### src/rtl/rom_port_arbiter.sv
// Round-robin arbiter sharing one fixed-latency ROM read port between two requesters.
// Optional requester-0 burst lock is built when ROM_ARB_LOCK_EN is defined.
module rom_port_arbiter #(
  parameter int AW     = 11,
  parameter int DW     = 16,
  parameter int RD_LAT = 1
) (
  input  logic          clk,
  input  logic          rst,
  input  logic          i_req0,
  input  logic [AW-1:0] i_addr0,
  output logic          o_gnt0,
  output logic          o_rvalid0,
  input  logic          i_req1,
  input  logic [AW-1:0] i_addr1,
  output logic          o_gnt1,
  output logic          o_rvalid1,
  output logic [DW-1:0] o_rdata,
  input  logic          i_lock,
  output logic          o_rom_en,
  output logic [AW-1:0] o_rom_addr,
  input  logic [DW-1:0] i_rom_data
);

  logic              last_q, last_d;
  logic [RD_LAT-1:0] vld_q, vld_d;
  logic [RD_LAT-1:0] id_q, id_d;
  logic              gnt0, gnt1;
  logic              lock_act;

`ifdef ROM_ARB_LOCK_EN
  logic locked_q, locked_d;

  // lock only holds while requester 0 keeps both lock and request up
  assign lock_act = locked_q & i_lock & i_req0;

  always_comb begin
    locked_d = locked_q;
    if (!i_lock || !i_req0) begin
      locked_d = 1'b0;
    end else if (gnt0) begin
      locked_d = 1'b1;
    end
  end

  always_ff @(posedge clk) begin
    if (rst) begin
      locked_q <= 1'b0;
    end else begin
      locked_q <= locked_d;
    end
  end
`else
  logic unused_lock;
  assign unused_lock = i_lock;
  assign lock_act    = 1'b0;
`endif

  always_comb begin
    gnt0 = 1'b0;
    gnt1 = 1'b0;
    if (!rst) begin
      if (lock_act) begin
        gnt0 = 1'b1;
      end else begin
        unique case (1'b1)
          (i_req0 & i_req1): begin
            gnt0 = last_q;
            gnt1 = ~last_q;
          end
          (i_req0 & ~i_req1): gnt0 = 1'b1;
          (~i_req0 & i_req1): gnt1 = 1'b1;
          default: ;
        endcase
      end
    end
  end

  assign o_gnt0   = gnt0;
  assign o_gnt1   = gnt1;
  assign o_rom_en = gnt0 | gnt1;

  always_comb begin
    o_rom_addr = '0;
    if (gnt0) begin
      o_rom_addr = i_addr0;
    end else if (gnt1) begin
      o_rom_addr = i_addr1;
    end
  end

  always_comb begin
    last_d = last_q;
    if (gnt0) begin
      last_d = 1'b0;
    end else if (gnt1) begin
      last_d = 1'b1;
    end
  end

  // tag pipeline mirrors the ROM latency so data is steered by id
  always_comb begin
    vld_d    = vld_q;
    id_d     = id_q;
    vld_d[0] = o_rom_en;
    id_d[0]  = gnt1;
    for (int i = 1; i < RD_LAT; i++) begin
      vld_d[i] = vld_q[i-1];
      id_d[i]  = id_q[i-1];
    end
  end

  always_ff @(posedge clk) begin
    if (rst) begin
      last_q <= 1'b1;
      vld_q  <= '0;
      id_q   <= '0;
    end else begin
      last_q <= last_d;
      vld_q  <= vld_d;
      id_q   <= id_d;
    end
  end

  assign o_rvalid0 = vld_q[RD_LAT-1] & ~id_q[RD_LAT-1];
  assign o_rvalid1 = vld_q[RD_LAT-1] & id_q[RD_LAT-1];
  assign o_rdata   = i_rom_data;

endmodule

### config.mk
export PLATFORM = asap7
export DESIGN_NAME = rom_port_arbiter
export DESIGN_NICKNAME = d
export VERILOG_FILES = /design/src/rtl/rom_port_arbiter.sv
export SDC_FILE = /design/constraint.sdc
export NUM_CORES = 1
export LEC_CHECK = 0
export BUFFER_PORTS_ARGS = -buffer_cell BUFx2_ASAP7_75t_R
export CAP_MARGIN = 20
export CORE_MARGIN = 1
export CORE_UTILIZATION = 33
export CORNER = WC
export DETAILED_ROUTE_END_ITERATION = 8
export HOLD_SLACK_MARGIN = 12.0
export PLACE_DENSITY_LB_ADDON = 0.12
export SETUP_SLACK_MARGIN = 15.0
export SYNTH_ARGS = -nofsm -noshare
export SYNTH_HDL_FRONTEND = slang
export SYNTH_SLANG_ARGS = --single-unit
### constraint.sdc
# times in ps, capacitances in fF
create_clock -name clk -period 630 [get_ports clk]
set_input_delay 94.5 -clock clk [delete_from_list [all_inputs] [get_ports clk]]
set_output_delay 94.5 -clock clk [all_outputs]
set_load 5 [all_outputs]
==> results of run 1 <==
-- sequential cells by signal, indices dropped and copies added, names as in the netlist --
register and cells:
id_q 1, last_q 1, vld_q 1
-- critical path, cell delays in order --
cell	delay (ps)
BUFx2	50
INVx1	22
OA21x2	60
AO33x2	71
BUFx2	44
-- per-layer routing --
layer / vias to the layer above / part of all wire
M7: - / 0
M6: 0 / 0
M5: 4 / 0.17
M4: 49 / 0.20
M3: 60 / 0.32
M2: 289 / 0.30
M1: 252 / -
-- power by group through the flow --
stage	logic, mW	registers (mW)	clock network (mW)
floorplan	0.0113	0.00504	0
global placement	0.0114	0.00506	0
detailed placement	0.0114	0.00506	0
CTS	0.0115	0.00497	0.00740
global route	0.0118	0.00499	0.00775
finish	0.0114	0.00497	0.00731
-- synth_stat cells --
library cell | instances | area [um^2]
AND2x2 | 14 | 1.225
OA21x2 | 3 | 0.3062
NAND2x1 | 1 | 0.08748
AO33x2 | 11 | 1.604
DFFHQNx1 | 3 | 0.8748
BUFx6f | 1 | 0.1458
INVx2 | 1 | 0.05832
OA211x2 | 1 | 0.1166
AND3x1 | 1 | 0.08748
BUFx2 | 20 | 1.458
INVx1 | 3 | 0.1312
NOR2x1 | 1 | 0.08748
-- kinds of logic after synthesis --
group,Yosys count
buffers and inverters,25
AND/OR/NAND/NOR,17
AO/OA/AOI/OAI,15
flip-flops,3
-- final timing paths --
check         start            end  depth (start not counted)
min          i_req1          vld_q                          2
min reg2reg  last_q         last_q                          2
max reg2reg  last_q         last_q                          3
max          i_req0  o_rom_addr[9]                          5
-- layout make-up --
| type | instances | area share |
|---|---|---|
| well taps | 30 | 0.1002 |
| inverters | 4 | 0.02170 |
| flip-flops and latches | 3 | 0.1002 |
| repair buffers | 41 | 0.3422 |
| multi-input cells | 32 | 0.4023 |
| clock buffers | 4 | 0.03339 |
-- placed cells by master (no fill, tap or decap) --
| cell type | count |
|---|---|
| OA21x2 | 3 |
| BUFx2 | 45 |
| AND3x1 | 1 |
| OA211x2 | 1 |
| NOR2x1 | 1 |
| DFFHQNx1 | 3 |
| AND2x2 | 14 |
| NAND2x1 | 1 |
| INVx2 | 1 |
| INVx1 | 3 |
| AO33x2 | 11 |
==> impl_metrics.json, run 1 <==
{
  "first_iter_violations": 16,
  "postCtsHoldBufs": 0,
  "wl_m3_um": 60,
  "io_pins": 75,
  "cts.repair.resized": 0,
  "fillers": 123,
  "clk_pin_slew_worst_paths_ps": 15,
  "place_inst": 110,
  "yosysUniqueCellTypes": 12,
  "clk_path_buf_depth": 2,
  "routed_wl_um": 189,
  "postLayoutSetupSlackWorst_ps": 189.4,
  "gr-usage-m2": 0.1050,
  "cts_max_level": 1,
  "clockRootBuffer": "BUFx2",
  "hold_path_class": "in -> reg",
  "diodes": 0,
  "status": "completed",
  "power_frac_clock": 0.309,
  "cts_buffers": 3,
  "arrival_ps": 346,
  "regArea_um2": 0.8748,
  "layout-drive-gt1-share": 0.8929,
  "multi_input_area_um2": 3.514,
  "wire_per_inst_um": 1.658,
  "maxCapViolCount": 0,
  "drtPass1Iterations": 2,
  "die_h_um": 6.328,
  "crit_type": "in -> out",
  "grt_max_degree": 29,
  "ys_seq_area_frac": 0.1415,
  "post-route-period-util": 0.6994,
  "synthSimpleGateAreaFrac": 0.2406,
  "nets": 128,
  "die_area_um2": 40.04,
  "tns_ps": 0,
  "power_leakage_nw": 110.3,
  "syn_area_um2": 6.182,
  "instances_no_fill": 114,
  "utilization": 0.5055,
  "io_buffers": 41,
  "max_freq_ghz": 2.270,
  "m3_usage": 0.07193,
  "drv_slew": 0,
  "combPwrFrac": 0.481,
  "internal_power_uw": 15.18,
  "powerDensity_mw_per_mm2": 2710,
  "cts.sinks": 3,
  "cts_tree": "built",
  "slew_headroom": 0.5825,
  "fin_hold_ws_ps": 89.65,
  "pwr-share-seq": 0.210,
  "final_antenna_net_count": 0,
  "final_area_um2": 8.733,
  "setup.worst_path.end_class": "output pin",
  "die_x_um": 6.328,
  "synth_compound_area_frac": 0.3278,
  "yosysWarnings": 1,
  "tightest_slew_ps": 133.6,
  "grt_pass1_vias": 676,
  "power_uw": 23.67,
  "coreArea_um2": 17.28,
  "placed_area_um2": 8.442,
  "cp.required_ps": 536,
  "overflow": 0,
  "grt_usage": 0.05793,
  "p_sw_frac": 0.3540,
  "m2_length_um": 57,
  "grt_pass1_wl_um": 297,
  "synthCells": 60,
  "grt_busiest_layer": "M2",
  "use_m4": 0.06701,
  "hpwl_um": 146.8,
  "synth_comb_area_leader": "compound AO/OA/AOI/OAI gates",
  "num_rows": 15,
  "switchingPower_uw": 8.378,
  "drc_errors": 0,
  "synth_seq_cells": 3,
  "rsz0062_at_grt": "false",
  "final_hold_viol_count": 0,
  "syn_avg_cell_area_um2": 0.1030,
  "clk_latency_ps": 50,
  "startpoint_type": "input pin",
  "start_util": 0.3578,
  "post-place-ws_ps": 191.0,
  "cts_setup_buffers": 0,
  "reg2reg_slack_ps": 376,
  "vias_per_cell": 5.737,
  "fin_skew_ps": 0.004205,
  "synth-xor-area-share": 0,
  "synth_fp_nets": 103,
  "wl_m4_um": 37,
  "period_needed_ps": 440.6,
  "crit_fanout": 16,
  "syn_to_final_growth_pct": 41.27,
  "setup-violations-final": 0,
  "vias": 654,
  "peakVddDrop_v": 0.001059,
  "gp_congestion": 0.4908,
  "synth-adder-area-share": 0
}
(Power assumes the default switching activity.)
==> inputs of run 2 (changes only) <==
--- a/config.mk
+++ b/config.mk
@@ -8,7 +8,7 @@
 export BUFFER_PORTS_ARGS = -buffer_cell BUFx2_ASAP7_75t_R
 export CAP_MARGIN = 20
 export CORE_MARGIN = 1
-export CORE_UTILIZATION = 33
+export CORE_UTILIZATION = 30
 export CORNER = WC
 export DETAILED_ROUTE_END_ITERATION = 8
 export HOLD_SLACK_MARGIN = 12.0
==> constraint.sdc (replaced) <==
# times in ps, capacitances in fF
create_clock -name clk -period 430 [get_ports clk]
set_input_delay 64.5 -clock clk [delete_from_list [all_inputs] [get_ports clk]]
set_output_delay 64.5 -clock clk [all_outputs]
set_load 5 [all_outputs]
==> impl_metrics.json, run 2 (synthesis results as in run 1) <==
{
  "status": "completed",
  "startpoint_type": "register",
  "hold_end": "vld_q",
  "peakVddDrop_v": 0.001234,
  "cp_top_family": "flip-flops",
  "post-route-period-util": 0.9267,
  "cts.sinks": 3,
  "hold_path_class": "in -> reg",
  "vias": 656,
  "num_rows": 16,
  "io_buffers": 41,
  "layout_common_cells": "BUFx2, AND2x2, AO33x2",
  "drv_slew": 0,
  "cp_slowest_cell": "DFFHQNx1",
  "cts_tree": "built",
  "power_leakage_nw": 111.3,
  "reg2reg_slack_ps": 173,
  "rsz0062_at_grt": "false",
  "tns_ps": 0,
  "clk_path_buf_depth": 2,
  "routed_wl_um": 167,
  "cts.repair.resized": 0,
  "start_util": 0.3193,
  "cts_setup_buffers": 0,
  "critPathBufInv": 1,
  "cts_buffers": 3,
  "overflow": 0,
  "final_common_cell": "BUFx2",
  "drc_errors": 0,
  "die_area_um2": 42.76,
  "fin_skew_ps": 2.369,
  "clk_latency_ps": 50,
  "grt_pass1_vias": 646,
  "coreArea_um2": 19.36,
  "postLayoutSetupSlackWorst_ps": 31.52,
  "hpwl_um": 131,
  "nets": 129,
  "worstReg2RegEnd": "last_q",
  "layout-drive-gt1-share": 0.8941,
  "tightest_slew_ps": 137.1,
  "first_iter_violations": 5,
  "max_stage_delay_ps": 87,
  "clk_pin_slew_worst_paths_ps": 15,
  "final_hold_viol_count": 0,
  "die_x_um": 6.539,
  "setup.worst_path.end_class": "output pin",
  "final_antenna_net_count": 0,
  "io_pins": 75,
  "powerDensity_mw_per_mm2": 3893,
  "die_h_um": 6.539,
  "grt_pass1_wl_um": 259,
  "min_path_cells": 2,
  "period_needed_ps": 398.5,
  "drtPass1Iterations": 2,
  "cts_max_level": 1,
  "grt_usage": 0.04792,
  "reg_top3": "id_q (1), last_q (1), vld_q (1)",
  "utilization": 0.4578,
  "clockRootBuffer": "BUFx2",
  "fillers": 120,
  "crit_chain": "NAND2x1 -> AO33x2 -> BUFx2",
  "r2r-start": "last_q",
  "vias_per_cell": 5.607,
  "wire_per_inst_um": 1.427,
  "syn_to_final_growth_pct": 43.39,
  "cp.required_ps": 366,
  "crit_type": "reg -> out",
  "crit_fanout": 13,
  "max_freq_ghz": 2.510,
  "grt_max_degree": 29,
  "postCtsHoldBufs": 0,
  "setup-violations-final": 0,
  "maxCapViolCount": 0,
  "arrival_ps": 334,
  "slew_headroom": 0.5715,
  "post-place-ws_ps": 79.59,
  "gp_congestion": 0.4972,
  "r2r_cells": 3,
  "hold_start": "i_req1",
  "diodes": 0
}
[run 2: cell count changes in the layout (fill, tap and decap cells not counted)]
cell | previous run | this run
BUFx2 | 45 | 46
[run 2: cell type report]
cell class | instances | area (um^2) | share of cell area
inverters | 4 | 0.1895 | 0.02138
multi-input cells | 32 | 3.514 | 0.3964
flip-flops and latches | 3 | 0.8748 | 0.09868
clock buffers | 4 | 0.2916 | 0.03289
well taps | 32 | 0.9331 | 0.1053
repair buffers | 42 | 3.062 | 0.3454
[run 2: worst reg2reg max path, stage delays in order (launching register included)]
cell and delay (ps):
DFFHQNx1 86, NAND2x1 56, OA211x2 83, INVx1 15
[run 2: worst max-delay path by stage]
stage	cells after the start	from	endpoint	slack, ps
after CTS	3	last_q	o_rom_addr[7]	32
final	3	last_q	o_rom_addr[8]	32
after global placement	5	rst	o_rom_addr[7]	80
after floorplan	3	last_q	o_rom_addr[2]	126
after global routing	3	last_q	o_rom_addr[7]	21
after detailed placement	5	rst	o_rom_addr[7]	80
[run 2: metrics by stage]
step | instances | instance area, um^2 | hold WS, ps | power, mW
6_report | 117 | 8.865 | 59.72 | 0.03451
5_1_grt | 117 | 8.865 | 59.38 | 0.03561
4_1_cts | 117 | 8.865 | 60.04 | 0.03474
3_5_place_dp | 113 | 8.573 | 114.7 | 0.02423
3_3_place_gp | 113 | 8.573 | 115.0 | 0.02419
2_1_floorplan | 60 | 6.182 | 81.79 | 0.02396
[run 2: metal layers]
metal / wire length (um) / GRT usage
M2: 61 / 0.09067
M3: 59 / 0.06863
M4: 24 / 0.04100
M5: 20 / 0.03791
M6: 0 / 0.007788
M7: 0 / 0
[run 2: report_power, final]
group	total, mW	internal (mW)	switching, mW
Combinational	0.0167	0.00816	0.00846
Clock	0.0105	0.00721	0.00330
Sequential	0.00727	0.00696	0.000307
Total	0.0345	0.0223	0.0121
==> inputs of run 3 (changes only) <==
--- a/config.mk
+++ b/config.mk
@@ -8,7 +8,7 @@
 export BUFFER_PORTS_ARGS = -buffer_cell BUFx2_ASAP7_75t_R
 export CAP_MARGIN = 20
 export CORE_MARGIN = 1
-export CORE_UTILIZATION = 30
+export CORE_UTILIZATION = 27
 export CORNER = WC
 export DETAILED_ROUTE_END_ITERATION = 8
 export HOLD_SLACK_MARGIN = 12.0
==> constraint.sdc (replaced) <==
# times in ps, capacitances in fF
create_clock -name clk -period 340 [get_ports clk]
set_input_delay 51 -clock clk [delete_from_list [all_inputs] [get_ports clk]]
set_output_delay 51 -clock clk [all_outputs]
set_load 5 [all_outputs]
==> impl_metrics.json, run 3 (synthesis results as in run 1) <==
{
  "status": "finished with violations",
  "violations": "negative setup slack",
  "regArea_um2": 0.8748,
  "final_hold_viol_count": 0,
  "tns_ps": -253.5,
  "min_path_cells": 2,
  "startpoint_type": "register",
  "power_leakage_nw": 154.7,
  "layout-drive-gt1-share": 0.9080,
  "m2_length_um": 53,
  "reg2reg_slack_ps": 90,
  "instances_no_fill": 121,
  "nets": 131,
  "r2r-start": "last_q",
  "reg_top3": "id_q (1), last_q (1), vld_q (1)",
  "max_freq_ghz": 2.756,
  "die_x_um": 6.784,
  "layout_common_cells": "BUFx2, AND2x2, BUFx6f",
  "powerDensity_mw_per_mm2": 4795,
  "cts_buffers": 3,
  "postCtsHoldBufs": 0,
  "final_antenna_net_count": 0,
  "combPwrFrac": 0.528,
  "setup.worst_path.end_class": "output pin",
  "drv_slew": 0,
  "peakVddDrop_v": 0.002361,
  "slew_headroom": 0.6159,
  "clk_latency_ps": 50,
  "hold_end": "vld_q",
  "p_sw_frac": 0.3424,
  "cts.sinks": 3,
  "max_stage_delay_ps": 101,
  "die_area_um2": 46.02,
  "drc_errors": 0,
  "grt_pass1_wl_um": 302,
  "diodes": 0,
  "drtPass1Iterations": 4,
  "multi_input_area_um2": 3.732,
  "syn_to_final_growth_pct": 63.68,
  "cts_tree": "built",
  "crit_fanout": 7,
  "fin_skew_ps": 1.776,
  "cp_slowest_cell": "DFFHQNx1",
  "io_buffers": 41,
  "r2r_cells": 3,
  "internal_power_uw": 31.75,
  "cts_max_level": 1,
  "die_h_um": 6.784,
  "setup-violations-final": 13,
  "fillers": 133,
  "crit_type": "reg -> out",
  "clockRootBuffer": "BUFx2",
  "clk_pin_slew_worst_paths_ps": 15,
  "clk_path_buf_depth": 2,
  "pwr-share-seq": 0.193,
  "grt_max_degree": 29,
  "num_rows": 17,
  "io_pins": 75,
  "cp_top_family": "compound AO/OA/AOI/OAI gates",
  "tightest_slew_ps": 122.9,
  "wl_m4_um": 34,
  "critPathBufInv": 1,
  "hold_path_class": "in -> reg",
  "place_inst": 115,
  "wl_m3_um": 76,
  "worstReg2RegEnd": "last_q",
  "maxCapViolCount": 0,
  "overflow": 0,
  "power_frac_clock": 0.279,
  "fin_hold_ws_ps": 52.89,
  "start_util": 0.2834,
  "routed_wl_um": 195,
  "gp_congestion": 0.5075,
  "wire_per_inst_um": 1.612,
  "first_iter_violations": 22,
  "vias": 701,
  "rsz0062_at_grt": "true",
  "postLayoutSetupSlackWorst_ps": -22.78,
  "hold_start": "i_req1",
  "arrival_ps": 312,
  "period_needed_ps": 362.8,
  "crit_start": "last_q",
  "coreArea_um2": 21.81,
  "switchingPower_uw": 16.61,
  "hpwl_um": 139.6,
  "cp.required_ps": 289,
  "final_common_cell": "BUFx2",
  "vias_per_cell": 5.793,
  "grt_usage": 0.05360,
  "crit_chain": "OA21x2 -> AO33x2 -> BUFx6f",
  "grt_pass1_vias": 706,
  "post-route-period-util": 1.067
}
-- run 3: stage by stage --
| stage | total power, mW | setup slack [ps] | instance area [um^2] | util |
|---|---|---|---|---|
| global route | 0.05035 | -31.11 | 10.12 | 0.4639 |
| global placement | 0.03063 | 10.92 | 8.631 | 0.3957 |
| floorplan | 0.03028 | 49.22 | 6.182 | - |
| detailed placement | 0.03065 | 11.70 | 8.631 | 0.3957 |
| CTS | 0.04881 | -24.94 | 10.12 | 0.4639 |
| finish | 0.04852 | -22.78 | 10.12 | 0.4639 |
-- run 3: layout make-up --
cell class / count / area share
tap: 34 / 0.09798
clock buffer: 4 / 0.02882
timing repair buffer: 43 / 0.3991
inverter: 4 / 0.01873
multi-input combinational: 33 / 0.3689
sequential: 3 / 0.08646
-- run 3: power groups by stage --
stage	registers, mW	logic, mW	clock network [mW]
2_1_floorplan	0.00933	0.0209	0
3_3_place_gp	0.00937	0.0213	0
3_5_place_dp	0.00938	0.0213	0
4_1_cts	0.00936	0.0258	0.0136
5_1_grt	0.00940	0.0265	0.0144
6_report	0.00936	0.0256	0.0135
-- run 3: routing by layer --
metal / track usage / share of wire / up-vias
M2: 0.08240 / 0.27 / 323
M5: 0.03941 / 0.15 / 12
M6: 0.01051 / 0.0051 / 0
M1: - / - / 260
M7: 0 / 0 / -
M4: 0.05197 / 0.17 / 43
M3: 0.09011 / 0.39 / 63
-- run 3: worst max path at each step --
stage | endpoint | slack (ps) | cells after the start
after floorplan | o_rom_addr[2] | 49 | 3
after global placement | o_rom_addr[9] | 11 | 3
after detailed placement | o_rom_addr[9] | 12 | 3
after CTS | o_rom_addr[4] | -25 | 3
after global routing | o_rom_addr[9] | -31 | 3
final | o_rom_addr[9] | -23 | 3
-- run 3: what timing repair did --
action / CTS / global route
cloned: 1 / 0
endpoints found under the setup margin: 13 / 13
resized for setup: 39 / 0
setup buffers: 1 / 0
pin swaps: 13 / 3
-- run 3: worst register-to-register path: cells and delay by family (launching register included) --
family | cells | stage delay, ps
flops | 1 | 101
compound gates | 1 | 72
simple gates | 1 | 46
buf+inv | 1 | 15
